This run uses the ASAP7 PDK with modified .lib files. The gates' delay, capacitance and power values were changed, so the results differ from those of the original ASAP7. The other PDK files (.lef, .gds, wire RC) are unchanged.

[config.mk]
export PLATFORM = asap7
export DESIGN_NAME = chacha20_ct_sink
export DESIGN_NICKNAME = d
export VERILOG_FILES = /design/src/rtl/chacha20_pkg.sv /design/src/rtl/chacha20_sync_fifo.sv /design/src/rtl/chacha20_ct_sink.sv
export SDC_FILE = /design/constraint.sdc
export NUM_CORES = 1
export LEC_CHECK = 0
export ABC_AREA = 0
export ABC_CLOCK_PERIOD_IN_PS = 395
export BUFFER_PORTS_ARGS = -buffer_cell BUFx2_ASAP7_75t_R
export CORE_MARGIN = 1.5
export CORE_UTILIZATION = 49
export CORNER = WC
export CTS_CLUSTER_SIZE = 8
export DETAILED_ROUTE_END_ITERATION = 8
export GPL_TIMING_DRIVEN = 0
export PLACE_DENSITY = 0.72
export SLEW_MARGIN = 25
export SYNTH_ARGS = -nofsm -noshare
export SYNTH_HDL_FRONTEND = slang
export SYNTH_SLANG_ARGS = --single-unit
export WC_NLDM_LIB_FILES = /design/modified/asap7sc7p5t_AO_RVT_SS_nldm_211120.lib /design/modified/asap7sc7p5t_INVBUF_RVT_SS_nldm_220122.lib /design/modified/asap7sc7p5t_OA_RVT_SS_nldm_211120.lib /design/modified/asap7sc7p5t_SIMPLE_RVT_SS_nldm_211120.lib /design/modified/asap7sc7p5t_SEQ_RVT_SS_nldm_220123.lib
[constraint.sdc]
# times in ps, capacitances in fF
create_clock -name clk -period 395 [get_ports clk]
set_input_delay 59.25 -clock clk [delete_from_list [all_inputs] [get_ports clk]]
set_output_delay 59.25 -clock clk [all_outputs]
set_load 0.5 [all_outputs]
[src/rtl/chacha20_pkg.sv]
// Constants and FSM encoding shared by the ChaCha20 datapath blocks.
package chacha20_pkg;

  localparam int WORD_W = 32;

  // Same encoding as the encryptor's control FSM.
  typedef enum logic [1:0] {
    IDLE = 2'b00,
    RECV = 2'b01,
    HOLD = 2'b10
  } state_e;

endpackage

[src/rtl/chacha20_sync_fifo.sv]
// Single-clock word FIFO with a separate occupancy counter, registered pop port and flush.
module chacha20_sync_fifo #(
  parameter  int DEPTH  = 16,
  parameter  int WORD_W = 32,
  localparam int AW     = $clog2(DEPTH)
) (
  input  logic              clk,
  input  logic              rst_n,
  input  logic              flush_i,
  input  logic              wr_en_i,
  input  logic [WORD_W-1:0] wr_data_i,
  input  logic              rd_en_i,
  output logic [WORD_W-1:0] rd_data_o,
  output logic              rd_valid_o,
  output logic [AW:0]       level_o
);

  localparam logic [AW:0] FULL_LVL = (AW+1)'(DEPTH);

  logic [WORD_W-1:0] mem [DEPTH];
  logic [AW-1:0]     wr_ptr_q, rd_ptr_q;
  logic [AW:0]       level_q;
  logic [WORD_W-1:0] rd_data_q;
  logic              rd_valid_q;
  logic              do_wr, do_rd;

  assign do_wr = wr_en_i && !flush_i && (level_q != FULL_LVL);
  assign do_rd = rd_en_i && !flush_i && (level_q != '0);

  always_ff @(posedge clk) begin
    if (do_wr) mem[wr_ptr_q] <= wr_data_i;
  end

  always_ff @(posedge clk or negedge rst_n) begin
    if (!rst_n) begin
      wr_ptr_q   <= '0;
      rd_ptr_q   <= '0;
      level_q    <= '0;
      rd_data_q  <= '0;
      rd_valid_q <= 1'b0;
    end else if (flush_i) begin
      // rd_data is deliberately kept across a flush.
      wr_ptr_q   <= '0;
      rd_ptr_q   <= '0;
      level_q    <= '0;
      rd_valid_q <= 1'b0;
    end else begin
      rd_valid_q <= do_rd;
      if (do_wr) wr_ptr_q <= wr_ptr_q + AW'(1);
      if (do_rd) begin
        rd_ptr_q  <= rd_ptr_q + AW'(1);
        rd_data_q <= mem[rd_ptr_q];
      end
      if (do_wr && !do_rd)      level_q <= level_q + (AW+1)'(1);
      else if (do_rd && !do_wr) level_q <= level_q - (AW+1)'(1);
    end
  end

  assign rd_data_o  = rd_data_q;
  assign rd_valid_o = rd_valid_q;
  assign level_o    = level_q;

endmodule

[src/rtl/chacha20_ct_sink.sv]
// Ciphertext sink: frames the encryptor's word stream into messages and buffers it for the host.
module chacha20_ct_sink
  import chacha20_pkg::*;
#(
  parameter  int DEPTH = 16,
  parameter  int LEN_W = 16,
  localparam int AW    = $clog2(DEPTH)
) (
  input  logic              clk,
  input  logic              rst_n,
  input  logic              clear,
  input  logic [WORD_W-1:0] s_data,
  input  logic              s_valid,
  input  logic              s_last,
  output logic              s_ready,
  input  logic              rd_en,
  output logic [WORD_W-1:0] rd_data,
  output logic              rd_valid,
  output logic [AW:0]       level,
  output logic              msg_done,
  output logic [LEN_W-1:0]  msg_len
);

  localparam logic [AW:0] FULL_LVL = (AW+1)'(DEPTH);

  state_e           state_q, state_d;
  logic [LEN_W-1:0] msg_len_q, msg_len_d;
  logic             msg_done_q, msg_done_d;
  logic             run_q;
  logic             accept;

  // run_q keeps s_ready low until the first edge after reset release.
  assign s_ready = run_q && (state_q != HOLD) && (level != FULL_LVL);
  assign accept  = s_valid && s_ready && !clear;

  chacha20_sync_fifo #(.DEPTH(DEPTH), .WORD_W(WORD_W)) u_fifo (
    .clk       (clk),
    .rst_n     (rst_n),
    .flush_i   (clear),
    .wr_en_i   (accept),
    .wr_data_i (s_data),
    .rd_en_i   (rd_en),
    .rd_data_o (rd_data),
    .rd_valid_o(rd_valid),
    .level_o   (level)
  );

  always_comb begin
    state_d    = state_q;
    msg_len_d  = msg_len_q;
    msg_done_d = accept && s_last;
    unique case (state_q)
      IDLE: if (accept) begin
        msg_len_d = LEN_W'(1);
        state_d   = s_last ? HOLD : RECV;
      end
      RECV: if (accept) begin
        if (msg_len_q != '1) msg_len_d = msg_len_q + LEN_W'(1);
        if (s_last) state_d = HOLD;
      end
      HOLD: if (level == '0) state_d = IDLE;
      default: state_d = IDLE;
    endcase
    if (clear) begin
      state_d    = IDLE;
      msg_len_d  = '0;
      msg_done_d = 1'b0;
    end
  end

  always_ff @(posedge clk or negedge rst_n) begin
    if (!rst_n) begin
      state_q    <= IDLE;
      msg_len_q  <= '0;
      msg_done_q <= 1'b0;
      run_q      <= 1'b0;
    end else begin
      state_q    <= state_d;
      msg_len_q  <= msg_len_d;
      msg_done_q <= msg_done_d;
      run_q      <= 1'b1;
    end
  end

  assign msg_done = msg_done_q;
  assign msg_len  = msg_len_q;

endmodule
[asap7_excerpts/config.mk]
# From asap7/config.mk (excerpt)
# A value set with ?= is a default, which the design's own settings replace.
export DONT_USE_CELLS          = *x1p*_ASAP7* *xp*_ASAP7*
export DONT_USE_CELLS          += SDF* ICG*
export PLACE_DENSITY ?= 0.60
export MIN_ROUTING_LAYER       ?= M2
export MIN_CLK_ROUTING_LAYER   ?= M4
export MAX_ROUTING_LAYER       ?= M7
[asap7_excerpts/tech.lef]
# From asap7/lef/asap7_tech_1x_201209.lef (excerpt)
LAYER M2
  TYPE ROUTING ;
  DIRECTION HORIZONTAL ;
  WIDTH 0.018 ;
  PITCH 0.045 0.036 ;
END M2
LAYER M3
  TYPE ROUTING ;
  DIRECTION VERTICAL ;
  PITCH 0.036 ;
  WIDTH 0.018 ;
END M3
LAYER M4
  TYPE ROUTING ;
  DIRECTION HORIZONTAL ;
  PITCH 0.048 ;
  WIDTH 0.024 ;
END M4
LAYER M5
  TYPE ROUTING ;
  DIRECTION VERTICAL ;
  PITCH 0.048 ;
  WIDTH 0.024 ;
END M5
LAYER M6
  TYPE ROUTING ;
  DIRECTION HORIZONTAL ;
  PITCH 0.064 ;
  WIDTH 0.032 ;
END M6
LAYER M7
  TYPE ROUTING ;
  DIRECTION VERTICAL ;
  PITCH 0.064 ;
  WIDTH 0.032 ;
  TYPE ROUTING ;
  DIRECTION VERTICAL ;
END M7
# From asap7/lef/asap7sc7p5t_28_R_1x_220121a.lef (excerpt)
SITE asap7sc7p5t
  CLASS CORE ;
  SIZE 0.054 BY 0.270 ;
END asap7sc7p5t
[asap7_excerpts/setRC.tcl]
# From asap7/setRC.tcl (excerpt)
# Resistance in kohm and capacitance in fF, per um of wire. Final timing uses extracted values instead.
set_layer_rc -layer M2 -resistance 4.62311E-02 -capacitance 1.84542E-01
set_layer_rc -layer M3 -resistance 3.63251E-02 -capacitance 1.53955E-01
set_layer_rc -layer M4 -resistance 2.03083E-02 -capacitance 1.89434E-01
set_layer_rc -layer M5 -resistance 1.93005E-02 -capacitance 1.71593E-01
set_layer_rc -layer M6 -resistance 1.18619E-02 -capacitance 1.76146E-01
set_layer_rc -layer M7 -resistance 1.25311E-02 -capacitance 1.47030E-01
set_wire_rc -signal -resistance 3.23151E-02 -capacitance 1.73323E-01
set_wire_rc -clock -resistance 5.13971E-02 -capacitance 1.44549E-01
[asap7_excerpts/modified/cells.lib]
/* modified .lib (not the original values) */
/* Excerpt of the modified library that the flow read. It holds, for a selection of cell families,
   the type with the most total area after synthesis of run 1. It also covers part of the worst
   setup path after synthesis of run 1. Some of that path's arcs have their delay table, with only
   the index points near the path's slews and loads. Where several tables fit an arc's edges, the
   slowest sets its delay; tables that set no delay on this path are left out. Further tables are
   examples, with their first few index points only. All files have the units and conditions of the
   first. Other cells, attributes and tables are omitted. */
/* /design/modified/asap7sc7p5t_AO_RVT_SS_nldm_211120.lib (modified) */
library (asap7sc7p5t_AO_RVT_SS_nldm_211120) {
  delay_model : table_lookup;
  capacitive_load_unit (1,ff);
  leakage_power_unit : "1pW";
  time_unit : "1ps";
  voltage_unit : "1V";
  input_threshold_pct_fall : 50;
  input_threshold_pct_rise : 50;
  nom_voltage : 0.63;
  output_threshold_pct_fall : 50;
  output_threshold_pct_rise : 50;
  slew_lower_threshold_pct_fall : 10;
  slew_lower_threshold_pct_rise : 10;
  slew_upper_threshold_pct_fall : 90;
  slew_upper_threshold_pct_rise : 90;
  lu_table_template (delay_template_7x7_x1) {
    variable_1 : input_net_transition;
    variable_2 : total_output_net_capacitance;
  }
  cell (AO21x1_ASAP7_75t_R) {
    area : 0.08748;
    leakage_power () {
      value : 2568.87;
    }
    pin (Y) {
      direction : output;
      function : "(A1 * A2) + (B)";
      timing () {
        related_pin : "A1";
        timing_sense : positive_unate;
        timing_type : combinational;
        cell_rise (delay_template_7x7_x1) {
          index_1 ("5, 10");
          index_2 ("0.72, 1.44");
          values ( \
            "13.9823, 16.9577", \
            "14.6978, 17.675" \
          );
        }
      }
    }
    pin (A1) {
      direction : input;
      capacitance : 0.483636;
      rise_capacitance : 0.483636;
      fall_capacitance : 0.476636;
    }
    pin (A2) {
      direction : input;
      capacitance : 0.496557;
      rise_capacitance : 0.496333;
      fall_capacitance : 0.496557;
    }
    pin (B) {
      direction : input;
      capacitance : 0.497393;
      rise_capacitance : 0.493821;
      fall_capacitance : 0.497393;
    }
  }
}
/* /design/modified/asap7sc7p5t_INVBUF_RVT_SS_nldm_220122.lib (modified) */
library (asap7sc7p5t_INVBUF_RVT_SS_nldm_211120) {
  lu_table_template (delay_template_7x7_x1) {
    variable_1 : input_net_transition;
    variable_2 : total_output_net_capacitance;
  }
  cell (BUFx2_ASAP7_75t_R) {
    area : 0.0729;
    leakage_power () {
      value : 2847.71;
    }
    pin (Y) {
      direction : output;
      function : "A";
      timing () {
        related_pin : "A";
        timing_sense : positive_unate;
        timing_type : combinational;
        cell_fall (delay_template_7x7_x1) {
          index_1 ("10, 20, 40, 80");
          index_2 ("2.88, 5.76, 11.52, 23.04");
          values ( \
            "23.7821, 29.3196, 39.4531, 59.1202", \
            "26.3249, 31.855, 42.0064, 61.6939", \
            "31.2518, 36.76, 46.8061, 66.4476", \
            "39.2357, 44.9558, 55.1624, 74.7789" \
          );
        }
      }
    }
    pin (A) {
      direction : input;
      capacitance : 0.47611;
      rise_capacitance : 0.47611;
      fall_capacitance : 0.475992;
    }
  }
  cell (INVx1_ASAP7_75t_R) {
    area : 0.04374;
    leakage_power () {
      value : 891.019;
    }
    pin (Y) {
      direction : output;
      function : "!A";
      timing () {
        related_pin : "A";
        timing_sense : negative_unate;
        timing_type : combinational;
        cell_rise (delay_template_7x7_x1) {
          index_1 ("10, 20, 40");
          index_2 ("0.72, 1.44, 2.88");
          values ( \
            "9.24735, 12.9758, 20.296", \
            "12.0159, 15.8228, 23.1593", \
            "15.9325, 21.1927, 29.1556" \
          );
        }
      }
    }
    pin (A) {
      direction : input;
      capacitance : 0.532465;
      rise_capacitance : 0.532465;
      fall_capacitance : 0.531863;
    }
  }
}
/* /design/modified/asap7sc7p5t_OA_RVT_SS_nldm_211120.lib (modified) */
library (asap7sc7p5t_OA_RVT_SS_nldm_211120) {
  lu_table_template (delay_template_7x7_x1) {
    variable_1 : input_net_transition;
    variable_2 : total_output_net_capacitance;
  }
  power_lut_template (power_template_7x7_x1) {
    variable_1 : input_transition_time;
    variable_2 : total_output_net_capacitance;
  }
  cell (OA21x2_ASAP7_75t_R) {
    area : 0.10206;
    leakage_power () {
      value : 2520.64;
    }
    pin (Y) {
      direction : output;
      function : "(A1 * B) + (A2 * B)";
      timing () {
        related_pin : "B";
        timing_sense : positive_unate;
        timing_type : combinational;
        when : "(A1 * !A2)";
        cell_fall (delay_template_7x7_x1) {
          index_1 ("5, 10, 20");
          index_2 ("1.44, 2.88, 5.76");
          values ( \
            "21.9531, 25.903, 32.6968", \
            "23.4458, 27.394, 34.1975", \
            "26.7348, 30.6868, 37.4998" \
          );
        }
      }
      internal_power () {
        related_pin : "B";
        when : "(!A1 * A2)";
        rise_power (power_template_7x7_x1) {
          index_1 ("5, 10");
          index_2 ("1.44, 2.88, 5.76");
          values ( \
            "0.151419, 0.158071, 0.164269", \
            "0.149301, 0.155718, 0.162022" \
          );
        }
      }
    }
    pin (A1) {
      direction : input;
      capacitance : 0.559175;
      rise_capacitance : 0.554081;
      fall_capacitance : 0.559175;
    }
    pin (A2) {
      direction : input;
      capacitance : 0.591787;
      rise_capacitance : 0.591787;
      fall_capacitance : 0.590938;
    }
    pin (B) {
      direction : input;
      capacitance : 0.579453;
      rise_capacitance : 0.579453;
      fall_capacitance : 0.572846;
    }
  }
}
/* /design/modified/asap7sc7p5t_SIMPLE_RVT_SS_nldm_211120.lib (modified) */
library (asap7sc7p5t_SIMPLE_RVT_SS_nldm_211120) {
  lu_table_template (delay_template_7x7_x1) {
    variable_1 : input_net_transition;
    variable_2 : total_output_net_capacitance;
  }
  power_lut_template (power_template_7x7_x1) {
    variable_1 : input_transition_time;
    variable_2 : total_output_net_capacitance;
  }
  cell (AND2x2_ASAP7_75t_R) {
    area : 0.08748;
    leakage_power () {
      value : 2936;
    }
    pin (Y) {
      direction : output;
      function : "(A * B)";
    }
    pin (A) {
      direction : input;
      capacitance : 0.510145;
      rise_capacitance : 0.510145;
      fall_capacitance : 0.498356;
    }
    pin (B) {
      direction : input;
      capacitance : 0.559042;
      rise_capacitance : 0.558472;
      fall_capacitance : 0.559042;
    }
  }
  cell (AND5x1_ASAP7_75t_R) {
    area : 0.11664;
    pin (Y) {
      direction : output;
      function : "(A * B * C * D * E)";
      timing () {
        related_pin : "D";
        timing_sense : positive_unate;
        timing_type : combinational;
        cell_fall (delay_template_7x7_x1) {
          index_1 ("40, 80");
          index_2 ("5.76, 11.52");
          values ( \
            "48.4261, 67.8713", \
            "57.1523, 76.6155" \
          );
        }
      }
    }
    pin (A) {
      direction : input;
      capacitance : 0.548367;
      rise_capacitance : 0.546376;
      fall_capacitance : 0.548367;
    }
    pin (B) {
      direction : input;
      capacitance : 0.493718;
      rise_capacitance : 0.493718;
      fall_capacitance : 0.482935;
    }
    pin (C) {
      direction : input;
      capacitance : 0.492209;
      rise_capacitance : 0.492209;
      fall_capacitance : 0.479501;
    }
    pin (D) {
      direction : input;
      capacitance : 0.49188;
      rise_capacitance : 0.49188;
      fall_capacitance : 0.47988;
    }
    pin (E) {
      direction : input;
      capacitance : 0.535223;
      rise_capacitance : 0.535223;
      fall_capacitance : 0.520607;
    }
  }
  cell (FAx1_ASAP7_75t_R) {
    area : 0.20412;
    leakage_power () {
      value : 3994.96;
    }
    pin (CON) {
      direction : output;
      function : "(!A * !B) + (!A * !CI) + (!B * !CI)";
      timing () {
        related_pin : "B";
        timing_sense : negative_unate;
        timing_type : combinational;
        when : "(A * !CI)";
        cell_fall (delay_template_7x7_x1) {
          index_1 ("20, 40");
          index_2 ("0.72, 1.44");
          values ( \
            "20.3834, 25.3477", \
            "25.3919, 30.4201" \
          );
        }
      }
    }
    pin (SN) {
      direction : output;
      function : "(A * B * !CI) + (A * !B * CI) + (!A * B * CI) + (!A * !B * !CI)";
    }
    pin (A) {
      direction : input;
      capacitance : 1.37876;
      rise_capacitance : 1.37876;
      fall_capacitance : 1.37606;
    }
    pin (B) {
      direction : input;
      capacitance : 1.50861;
      rise_capacitance : 1.50778;
      fall_capacitance : 1.50861;
    }
    pin (CI) {
      direction : input;
      capacitance : 1.1448;
      rise_capacitance : 1.14103;
      fall_capacitance : 1.1448;
    }
  }
  cell (NAND2x1_ASAP7_75t_R) {
    area : 0.08748;
    leakage_power () {
      value : 1458.46;
    }
    pin (Y) {
      direction : output;
      function : "(!A) + (!B)";
      timing () {
        related_pin : "A";
        timing_sense : negative_unate;
        timing_type : combinational;
        cell_rise (delay_template_7x7_x1) {
          index_1 ("20, 40");
          index_2 ("0.72, 1.44, 2.88");
          values ( \
            "11.7869, 14.5701, 20.0285", \
            "15.6874, 18.8749, 24.4281" \
          );
        }
      }
      internal_power () {
        related_pin : "B";
        rise_power (power_template_7x7_x1) {
          index_1 ("5, 10");
          index_2 ("0.72, 1.44");
          values ( \
            "0.162576, 0.167661", \
            "0.155899, 0.162266" \
          );
        }
      }
    }
    pin (A) {
      direction : input;
      capacitance : 0.934148;
      rise_capacitance : 0.934148;
      fall_capacitance : 0.901344;
    }
    pin (B) {
      direction : input;
      capacitance : 0.933688;
      rise_capacitance : 0.933596;
      fall_capacitance : 0.933688;
    }
  }
  cell (NOR2x1_ASAP7_75t_R) {
    area : 0.08748;
    leakage_power () {
      value : 1744.76;
    }
    pin (Y) {
      direction : output;
      function : "(!A * !B)";
      timing () {
        related_pin : "A";
        timing_sense : negative_unate;
        timing_type : combinational;
        cell_rise (delay_template_7x7_x1) {
          index_1 ("5, 10");
          index_2 ("0.72, 1.44, 2.88");
          values ( \
            "8.08793, 10.785, 16.1202", \
            "9.03454, 11.7516, 17.1088" \
          );
        }
      }
    }
    pin (A) {
      direction : input;
      capacitance : 0.789772;
      rise_capacitance : 0.766997;
      fall_capacitance : 0.789772;
    }
    pin (B) {
      direction : input;
      capacitance : 0.802749;
      rise_capacitance : 0.802749;
      fall_capacitance : 0.801302;
    }
  }
  cell (OR3x1_ASAP7_75t_R) {
    area : 0.08748;
    leakage_power () {
      value : 1958.84;
    }
    pin (Y) {
      direction : output;
      function : "(A) + (B) + (C)";
      timing () {
        related_pin : "C";
        timing_sense : positive_unate;
        timing_type : combinational;
        cell_fall (delay_template_7x7_x1) {
          index_1 ("5, 10, 20");
          index_2 ("0.72, 1.44, 2.88, 5.76");
          values ( \
            "28.4682, 32.1141, 38.0752, 48.2975", \
            "29.2269, 32.8764, 38.8484, 49.0709", \
            "30.5513, 34.1951, 40.1539, 50.3712" \
          );
        }
      }
    }
    pin (A) {
      direction : input;
      capacitance : 0.637048;
      rise_capacitance : 0.637048;
      fall_capacitance : 0.636189;
    }
    pin (B) {
      direction : input;
      capacitance : 0.592647;
      rise_capacitance : 0.584998;
      fall_capacitance : 0.592647;
    }
    pin (C) {
      direction : input;
      capacitance : 0.593252;
      rise_capacitance : 0.582888;
      fall_capacitance : 0.593252;
    }
  }
  cell (TIEHIx1_ASAP7_75t_R) {
    area : 0.04374;
    leakage_power () {
      value : 2.09905;
    }
    pin (H) {
      direction : output;
      function : "1";
    }
  }
  cell (XNOR2x2_ASAP7_75t_R) {
    area : 0.16038;
    leakage_power () {
      value : 3870.35;
    }
    pin (Y) {
      direction : output;
      function : "(A * B) + (!A * !B)";
      timing () {
        related_pin : "B";
        timing_sense : negative_unate;
        timing_type : combinational;
        when : "!A";
        cell_rise (delay_template_7x7_x1) {
          index_1 ("10, 20");
          index_2 ("1.44, 2.88, 5.76");
          values ( \
            "41.1894, 46.1126, 55.158", \
            "43.974, 48.8897, 57.9565" \
          );
        }
      }
    }
    pin (A) {
      direction : input;
      capacitance : 0.974366;
      rise_capacitance : 0.973487;
      fall_capacitance : 0.974366;
    }
    pin (B) {
      direction : input;
      capacitance : 0.927494;
      rise_capacitance : 0.927494;
      fall_capacitance : 0.83554;
    }
  }
}
/* /design/modified/asap7sc7p5t_SEQ_RVT_SS_nldm_220123.lib (modified) */
library (asap7sc7p5t_SEQ_RVT_SS_nldm_220123) {
  lu_table_template (delay_template_7x7) {
    variable_1 : input_net_transition;
    variable_2 : total_output_net_capacitance;
  }
  power_lut_template (passive_power_template_7x1) {
    variable_1 : input_transition_time;
  }
  cell (DFFASRHQNx1_ASAP7_75t_R) {
    area : 0.37908;
    pin (QN) {
      direction : output;
      function : "IQN";
      timing () {
        related_pin : "CLK";
        timing_sense : non_unate;
        timing_type : rising_edge;
        cell_fall (delay_template_7x7) {
          index_1 ("5, 10");
          index_2 ("2.88, 5.76");
          values ( \
            "65.4532, 78.3997", \
            "66.6225, 79.5602" \
          );
        }
      }
    }
    pin (CLK) {
      direction : input;
      capacitance : 0.512099;
      rise_capacitance : 0.512099;
      fall_capacitance : 0.511407;
    }
    pin (D) {
      direction : input;
      capacitance : 0.622817;
      rise_capacitance : 0.622817;
      fall_capacitance : 0.615598;
    }
    pin (RESETN) {
      direction : input;
      capacitance : 0.830749;
      rise_capacitance : 0.830749;
      fall_capacitance : 0.827258;
    }
    pin (SETN) {
      direction : input;
      capacitance : 1.21116;
      rise_capacitance : 1.21116;
      fall_capacitance : 1.21056;
    }
    ff (IQN,IQNN) {
      clear : "!SETN";
      clocked_on : "CLK";
      next_state : "!D";
      preset : "!RESETN";
    }
  }
  cell (DFFHQNx1_ASAP7_75t_R) {
    area : 0.2916;
    leakage_power () {
      value : 4848.29;
    }
    pin (QN) {
      direction : output;
      function : "IQN";
    }
    pin (CLK) {
      direction : input;
      capacitance : 0.527033;
      rise_capacitance : 0.526949;
      fall_capacitance : 0.527033;
      internal_power () {
        when : "(!D * !QN)";
        fall_power (passive_power_template_7x1) {
          index_1 ("5, 10");
          values ( \
            "0.370068, 0.368343" \
          );
        }
      }
    }
    pin (D) {
      direction : input;
      capacitance : 0.619177;
      rise_capacitance : 0.619177;
      fall_capacitance : 0.612015;
    }
    ff (IQN,IQNN) {
      clocked_on : "CLK";
      next_state : "!D";
    }
  }
}
Results with the modified .lib:
# The excerpt's cells in the synthesized netlist of run 1
synth_cells_by_type:
  columns: ["cell", "count", "total_area_um2"]
  rows:
  - ["DFFHQNx1", 512, 149.299]
  - ["NAND2x1", 613, 53.625]
  - ["OA21x2", 354, 36.129]
  - ["AO21x1", 407, 35.604]
  - ["DFFASRHQNx1", 66, 25.019]
  - ["NOR2x1", 172, 15.047]
  - ["BUFx2", 202, 14.726]
  - ["INVx1", 200, 8.748]
  - ["OR3x1", 87, 7.611]
  - ["AND2x2", 70, 6.124]
  - ["XNOR2x2", 5, 0.802]
  - ["AND5x1", 4, 0.467]
  - ["FAx1", 2, 0.408]
  - ["TIEHIx1", 1, 0.044]
  - ["types not in the excerpt (22)", 362, 40.809]
  - ["total", 3057, 394.462]

# Cell delays on the worst setup path before layout of run 1
# No wires, ideal clock.
synth_path_start:
  path_type: "register to register"
  launch_clk_at_ps: 0.0
synth_arcs:
  columns: ["cell", "arc", "edges", "input_transition_ps", "load_fF", "arc_delay_ps"]
  rows:
  - ["DFFASRHQNx1", "CLK to QN", "rise to fall", 0.0, 4.03, 69.4]
  - ["AND5x1", "D to Y", "fall to fall", 44.6, 1.13, 33.8]
  - ["OR3x1", "C to Y", "fall to fall", 12.6, 2.10, 35.9]
  - ["BUFx2", "A to Y", "fall to fall", 21.4, 5.89, 32.4]
  - ["BUFx2", "A to Y", "fall to fall", 25.3, 5.37, 32.4]
  - ["NAND2x1", "A to Y", "fall to rise", 23.6, 2.28, 18.5]
  - ["FAx1", "CI to CON", "rise to fall", 25.6, 1.01, 22.1]
  - ["INVx1", "A to Y", "fall to rise", 30.5, 2.00, 21.6]
  - ["FAx1", "B to CON", "rise to fall", 28.4, 1.12, 25.3]
  - ["OR4x1", "B to Y", "fall to fall", 31.5, 0.57, 37.8]
  - ["OA21x2", "B to Y", "fall to fall", 13.8, 0.84, 23.0]
  - ["XNOR2x2", "B to Y", "fall to rise", 13.1, 0.56, 39.0]
  - ["AND2x2", "B to Y", "rise to rise", 13.0, 0.62, 18.9]
synth_path_end:
  arrival_ps: 410.3
  t_required_ps: 374.3
  slack_ps: -36.0

Results with the modified .lib:
==> run metrics, run 1 <==
Clock Skew=9.86 ps; Hold Path Depth=2; Final GP Congestion=0.599; aggregate global routing overflow=0; Max Fanout on Critical Path=11; Final Cycle Share=99.5%; FP Rows=104; Mapped Avg Cell Area=0.129 sq um; Placed Instances=3,478; Post-layout nets=3,359; H-tree levels=3; Most used DFF post-synth=DFFHQNx1; instance count of the mapped netlist=3,057; final non-filler cell total=3,602; status=finished clean; total global routing track utilization=11.1%; share of cells above drive strength 1=32.7%; RSZ-0062 raised after global routing=yes; Peak Freq=2540 MHz; Max Cap Viol=0; CTS tree=done; top-count cell post-synth=NAND2x1; I/O Buffers=92; Final Max Tran Viols=0; largest net degree at the start of global routing=28; DIE AREA=984 sq um; post-layout util=55.6%; vias in the first global route=25,200; Leak Pwr=7960 nW; # setup viols final=0; minimum clock period after layout=393 ps; final WL=9310 microns; Synth top cells by count=NAND2x1 (613), DFFHQNx1 (512), AO21x1 (407); HPWL after DPL=7320 microns; Die Wd=31.4 microns; worst skew pair latency=96 ps; Root Buffer=BUFx8; CP Capture Type=register; worst slew pin tran=108 ps; fraction of registers with async set/reset=11.4%; # fillers=3,864; die height=31.4 microns; Initial Util=49.6%; Startpoint Class=register; Top Ports=94; Final ANT Viol Nets=0; drt via density=7.74; Hold Vio Cnt, Final=0; Clock Path Buffers=3; Post-Synthesis Cell Area=394 sq um; worst-case vdd ir drop=3790 uV; Pwr Density=10,900 mW/mm^2; yosys warns=1; Worst Path Arrival=465 ps; total number of vias=27,900; Crit Path Category=register to register; cells on worst reg2reg path=11; worst min path class=input pin to register; CP required=467 ps; Initial DRT Pass Iterations=4; Yosys reg bits=578; # clock sinks=578; Yosys cell types=36; global-route wire length before repair=14,000 microns; initial drt markers=613; Hold WS=11.9 ps; Inserted Clock Buffers=82; # DRC=0; top-area cell type share of the netlist area=37.8%; total chip power=0.00482 W; dominant cell type by area after synthesis=DFFHQNx1; area grow syn2layout=12.1%; Core ar.=796 sq um; synth top area cells=DFFHQNx1 (38%), NAND2x1 (14%), OA21x2 (9.2%); Slew HR=66.2%; wire per inst=2.58 microns; Seq/Total Area, Yosys=44.2%; clk slew on worst S/H paths=10 ps; n_diodes=0
[cells in the final DEF (no fill, tap or decap), types with 2 or more instances in the layout]
cell type    count
AO32x1          37
BUFx8            9
NOR2x1         172
TIEHIx1         67
AND5x1           4
BUFx6f           5
BUFx2          308
FAx1             2
OAI21x1         14
AND3x1          15
OR4x1            9
CKINVDCx8        2
AND5x2           4
OR2x2            3
AND4x1           6
OA211x2        161
XNOR2x2          5
OR5x1            4
AND2x2          70
OA21x2         354
INVx2            2
NAND2x2          3
BUFx3           76
AO21x1         407
BUFx4f           6
AOI21x1         33
DFFHQNx1       512
OR3x1           86
NAND2x1        612
INVx1          200
BUFx16f         78
DFFASRHQNx1     66
[sequential cells by signal, indices dropped and copies added (netlist names)]
name and flops:
msg_done 1, msg_len 16, run_q 1, state_q 2, u_fifo.level_o 5, u_fifo.mem 512
u_fifo.rd_data_o 32, u_fifo.rd_ptr_q 4, u_fifo.rd_valid_o 1, u_fifo.wr_ptr_q 4
[final timing paths]
check	slack, ps	endpoint	from
setup / recovery	2	u_fifo.level_o[3]	u_fifo.level_o[2]
hold / removal	12	u_fifo.mem[14][15]	s_data[15]
setup reg to reg	2	u_fifo.level_o[3]	u_fifo.level_o[2]
hold reg to reg	58	msg_len[15]	msg_len[15]
max in group asynchronous	314	u_fifo.rd_data_o[25]	rst_n
min in group asynchronous	15	msg_len[13]	rst_n
[cell families (layout without fill, tap and decap cells)]
| family | count (synthesis) | after routing | synth area share (%) |
|---|---|---|---|
| xor gates and xnor gates | 5 | 5 | 0.203 |
| DFF | 578 | 578 | 44.2 |
| adders and majority gates | 2 | 2 | 0.103 |
| buffers and inverters | 470 | 688 | 7.55 |
| and+or+nand+nor | 994 | 994 | 22.5 |
| other | 1 | 67 | 0.0111 |
| AOI/OAI and AO/OA | 1007 | 1007 | 25.5 |
[worst max-delay path: stages (launching register included)]
cell and delay [ps]:
DFFASRHQNx1 66, AND5x1 34, OR3x2 39, BUFx6f 24, NAND2x2 16, FAx1 24
INVx1 21, FAx1 26, OR4x1 37, OA21x2 24, XNOR2x2 39, AND2x2 19
[per-stage QoR]
stage	cell area [sq um]	TNS, ps	setup WS [ps]
after floorplan	398	-1.85	-1.85
after global placement	412	-35.5	-35.5
after CTS	442	0	2.32
final	442	0	2.04
after global routing	442	-7.52	-7.52
after detailed placement	413	-35.4	-35.4
[per-layer routing]
metal	routed length (microns)	global-route usage, %
M7	0	0
M6	3	0
M5	198	2.01
M4	1060	2.16
M3	4560	23.1
M2	3490	26.3
[report_power, final]
| group | leakage (nW) | switching (W) | internal [W] | total (W) |
|---|---|---|---|---|
| registers | 2790 | 0.0000917 | 0.00132 | 0.00141 |
| clock network | 892 | 0.000619 | 0.00149 | 0.00211 |
| logic | 4280 | 0.000579 | 0.000712 | 0.00129 |
[cell type report]
| cell class | count | area (sq um) | area share [%] |
|---|---|---|---|
| buffer | 266 | 20.9 | 4.72 |
| timing repair buffer | 113 | 8.97 | 2.03 |
| tie | 67 | 2.93 | 0.663 |
| tap | 261 | 7.61 | 1.72 |
| sequential | 578 | 174 | 39.4 |
| inverter | 203 | 8.97 | 2.03 |
| clock buffer | 103 | 27.3 | 6.16 |
| multi-input combinational | 2008 | 190 | 43.0 |
| clock inverter | 3 | 0.962 | 0.218 |
[repair_timing]
item,4_1_cts,5_1_grt
setup buffers,11,4
setup endpoints to repair,1,24
hold endpoints to repair,16,0
hold buffers,4,0
pin swaps,6,1
resized for setup,2,5
No activity file was read; power rests on OpenSTA's default activity.
==> run 2: changes to the inputs <==
ABC_CLOCK_PERIOD_IN_PS = 350   (was 395)
clock period = 350 ps   (was 395 ps; I/O delays follow)
Results with the modified .lib:
==> run metrics, run 2 (synthesis gave the netlist of run 1 again) <==
min-delay src=s_data[25]; critical path's top delay family=simple AND/OR/NAND/NOR gates; CP max stage delay=64 ps; most frequent CP cell=FAx1; total number of vias=28,400; wire per inst=2.60 microns; CP required=424 ps; # setup viols final=150; Final Cycle Share=118%; CP Launch Point=u_fifo.level_o[2]; Slew HR=57.6%; commonest non-fill, non-tap cell in the layout=NAND2x1; status=finished, violations left; FP Rows=104; Die Wd=31.4 microns; most frequent cells in the layout=NAND2x1 (569), DFFHQNx1 (512), AO21x1 (407); clk slew on worst S/H paths=11 ps; Top Ports=94; total global routing track utilization=11.2%; # fillers=3,784; worst-case vdd ir drop=4930 uV; share of cells above drive strength 1=36.1%; Max Cap Viol=0; Placed Instances=3,478; # DRC=0; Slowest-stage cell, CP=DFFASRHQNx1; HPWL after DPL=7290 microns; worst path buffer plus inverter count=2; aggregate global routing overflow=0; vias in the first global route=25,300; post-layout util=58.1%; worst skew pair latency=97 ps; worst slew pin tran=136 ps; Clock Skew=11.1 ps; total chip power=0.00546 W; # clock sinks=578; Startpoint Class=register; max reg flops=512; largest net degree at the start of global routing=26; RSZ-0062 raised after global routing=yes; Final Max Tran Viols=0; die height=31.4 microns; largest register by flop count=u_fifo.mem; Worst Path Arrival=488 ps; Hold WS=3.55 ps; Peak Freq=2420 MHz; DIE AREA=984 sq um; I/O Buffers=92; CP Capture Type=register; Initial DRT Pass Iterations=4; final WL=9600 microns; Inserted Clock Buffers=82; Initial Util=49.6%; global-route wire length before repair=14,100 microns; Leak Pwr=8820 nW; R2R Path Start=u_fifo.level_o[2]; Crit Path Category=register to register; Clock Path Buffers=3; Post-layout nets=3,445; Final GP Congestion=0.603; minimum clock period after layout=413 ps; Final ANT Viol Nets=0; final worst setup slack=-63.2 ps; Core ar.=796 sq um; n_diodes=0; Pwr Density=11,800 mW/mm^2; CTS tree=done; Max Fanout on Critical Path=5; failing checks=setup timing; Cell Chain, Critical Path=AND4x1, AO221x2, INVx5, AND3x4, NAND2x2, FAx1, INVx1, FAx1, OR4x1, OA21x2, XNOR2x2, AND2x2; Hold Vio Cnt, Final=0; H-tree levels=3; drt via density=7.69; final non-filler cell total=3,691; Root Buffer=BUFx8; area grow syn2layout=17.2%; TNS Setup=-3532 ps; worst min path class=input pin to register; initial drt markers=595
[run 2: cell types whose count changed in the layout (fill, tap and decap cells not counted), moves of 8 or more]
cell,previous run,this run
BUFx12f,0,33
BUFx2,308,286
BUFx3,76,107
BUFx4f,6,19
BUFx6f,5,38
NAND2x1,612,569
NAND2x2,3,46
NOR2x1,172,164
NOR2x2,0,8
[run 2: area by class of cell]
| type | instances | area (sq um) | share of cell area [%] |
|---|---|---|---|
| multi-input combinational | 2008 | 194 | 41.9 |
| sequential | 578 | 174 | 37.7 |
| clock buffer | 102 | 26.4 | 5.72 |
| buffer | 262 | 25.8 | 5.58 |
| timing repair buffer | 203 | 20.0 | 4.33 |
| inverter | 203 | 8.98 | 1.94 |
| tap | 261 | 7.61 | 1.65 |
| tie | 67 | 2.93 | 0.634 |
| clock inverter | 7 | 2.42 | 0.524 |
[run 2: what timing repair did]
action | 4_1_cts | 5_1_grt
endpoints found under the hold margin | 78 | 2
pin swaps | 16 | 19
setup buffers | 18 | 51
hold buffers | 24 | 1
endpoints found under the setup margin | 305 | 419
resized for setup | 109 | 175
gates cloned | 3 | 16
[run 2: metal layers]
| metal | share of wire (%) | global-route usage (%) | wire length, microns |
|---|---|---|---|
| M2 | 36 | 26.4 | 3480 |
| M3 | 50 | 23.3 | 4800 |
| M4 | 11 | 2.39 | 1100 |
| M5 | 2.2 | 2.08 | 209 |
| M6 | 0.083 | 0 | 8 |
| M7 | 0 | 0 | 0 |
[run 2: worst paths after layout]
check	endpoint	slack, ps	cells after the start
max	u_fifo.level_o[3]	-63	12
min	u_fifo.mem[12][25]	4	2
max reg2reg	u_fifo.level_o[3]	-63	12
min reg2reg	u_fifo.mem[15][9]	59	2
max in group asynchronous	msg_len[15]	274	4
min in group asynchronous	u_fifo.rd_data_o[5]	9	4
[run 2: report_power, final]
group	switching [W]	total (W)	internal [W]
sequential	0.000107	0.00160	0.00149
clock	0.000719	0.00236	0.00164
combinational	0.000662	0.00150	0.000834
[run 2: per-stage QoR]
step / worst slack [ps] / instance area [sq um]
6_report: -63.2 / 462
5_1_grt: -70.0 / 462
4_1_cts: -53.8 / 449
3_5_place_dp: -88.4 / 413
3_3_place_gp: -81.1 / 412
2_1_floorplan: -46.8 / 398
==> run 3: changes to the inputs <==
PLACE_DENSITY = 0.69   (was 0.72)
Results with the modified .lib:
==> run metrics, run 3 (synthesis gave the netlist of run 1 again) <==
R2R Path Start=u_fifo.level_o[2]; Crit Path Category=register to register; Final Max Tran Viols=0; total number of vias=28,100; drt via density=7.65; flop2flop setup slack=-43 ps; worst-case vdd ir drop=4660 uV; Top Ports=94; CP Capture Type=register; Core ar.=796 sq um; H-tree levels=3; Pwr Density=11,900 mW/mm^2; min-delay src=s_data[22]; largest register by flop count=u_fifo.mem; # fillers=3,952; most frequent cells in the layout=NAND2x1 (517), DFFHQNx1 (512), AO21x1 (407); Final ANT Viol Nets=0; CTS tree=done; global-route wire length before repair=14,000 microns; CP required=424 ps; wire per inst=2.60 microns; Peak Freq=2540 MHz; Clock Skew=10.8 ps; FP Rows=104; minimum clock period after layout=393 ps; Worst Path Arrival=467 ps; dpl cell area=412 sq um; final non-filler cell total=3,671; Placement Setup Slack=-85.4 ps; Initial Util=49.6%; worst skew pair latency=96 ps; max reg flops=512; worst min path class=input pin to register; Initial DRT Pass Iterations=4; clk slew on worst S/H paths=10 ps; Post-layout nets=3,423; finished layout cell area=462 sq um; # setup viols final=142; Clock Path Buffers=3; status=finished, violations left; die height=31.4 microns; total global routing track utilization=11.1%; # DRC=0; Max Fanout on Critical Path=6; I/O Buffers=92; initial drt markers=588; Inserted Clock Buffers=82; aggregate global routing overflow=0; worst slew pin tran=144 ps; area grow syn2layout=17.2%; final worst setup slack=-43.1 ps; DIE AREA=984 sq um; RSZ-0062 raised after global routing=yes; Startpoint Class=register; n_diodes=0; Placed Instances=3,478; Leak Pwr=8730 nW; Hold Vio Cnt, Final=0; share of cells above drive strength 1=37.0%; failing checks=setup timing; Die Wd=31.4 microns; CP Launch Point=u_fifo.level_o[2]; vias in the first global route=25,000; Max Cap Viol=0; largest net degree at the start of global routing=26; final WL=9530 microns; HPWL after DPL=7320 microns; Slew HR=55.1%; # clock sinks=578; commonest non-fill, non-tap cell in the layout=NAND2x1; TNS Setup=-3162 ps; Root Buffer=BUFx8; Final Cycle Share=112%; Final GP Congestion=0.603; post-layout util=58.1%
-- run 3: changes by cell type in the layout (fill, tap and decap cells not counted), sizes merged --
cell	previous run	this run
BUF	567	548
CKINVDC	7	6
-- run 3: critical path: stages, from the launching register on --
cell	delay [ps]
DFFASRHQNx1	67
AND4x1	22
AO221x2	35
BUFx3	21
BUFx6f	17
OR5x1	60
OR3x1	43
BUFx6f	25
BUFx6f	20
BUFx12f	19
NAND2x1	9
OA21x2	28
-- run 3: final timing paths --
| kind | end | cells after the start |
|---|---|---|
| hold / removal | u_fifo.mem[14][22] | 2 |
| min in group asynchronous | msg_len[15] | 4 |
| setup / recovery | u_fifo.mem[5][28] | 11 |
| max in group asynchronous | u_fifo.level_o[1] | 4 |
| setup reg to reg | u_fifo.mem[5][28] | 11 |
| hold reg to reg | u_fifo.mem[1][8] | 2 |
-- run 3: layout make-up --
type / instances / area [sq um] / share of cell area, %
Tie cell: 67 / 2.93 / 0.634
Tap cell: 261 / 7.61 / 1.65
Sequential cell: 578 / 174 / 37.7
Inverter: 203 / 8.98 / 1.94
Buffer: 263 / 25.3 / 5.47
Clock inverter: 6 / 2.10 / 0.454
Multi-Input combinational cell: 2008 / 196 / 42.4
Clock buffer: 105 / 27.2 / 5.88
Timing Repair Buffer: 180 / 17.7 / 3.82
-- run 3: through the flow --
stage                     total power, W  hold slack, ps
after floorplan                  0.00274            34.7
after global placement           0.00302            57.8
after detailed placement         0.00304            57.6
after CTS                        0.00547          0.0117
after global routing             0.00562           0.369
final                            0.00548            5.22
-- run 3: report_power, final --
group | switching [W] | internal [W]
Combinational | 0.000657 | 0.000824
Clock | 0.000717 | 0.00168
Sequential | 0.000106 | 0.00149
-- run 3: timing repair --
item / CTS / global route
resized for setup: 71 / 241
endpoints found under the hold margin: 61 / 1
setup buffers: 16 / 33
gates cloned: 1 / 17
pin swaps: 8 / 15
setup endpoints to repair: 323 / 376
hold buffers: 20 / 1
-- run 3: layer usage --
| layer | up-vias | global-route usage [%] | routed length, microns |
|---|---|---|---|
| M1 | 10700 | - | - |
| M2 | 15400 | 26.7 | 3570 |
| M3 | 1712 | 22.8 | 4690 |
| M4 | 204 | 2.29 | 1070 |
| M5 | 4 | 1.88 | 190 |
| M6 | 0 | 0 | 5 |
| M7 | - | 0 | 0 |
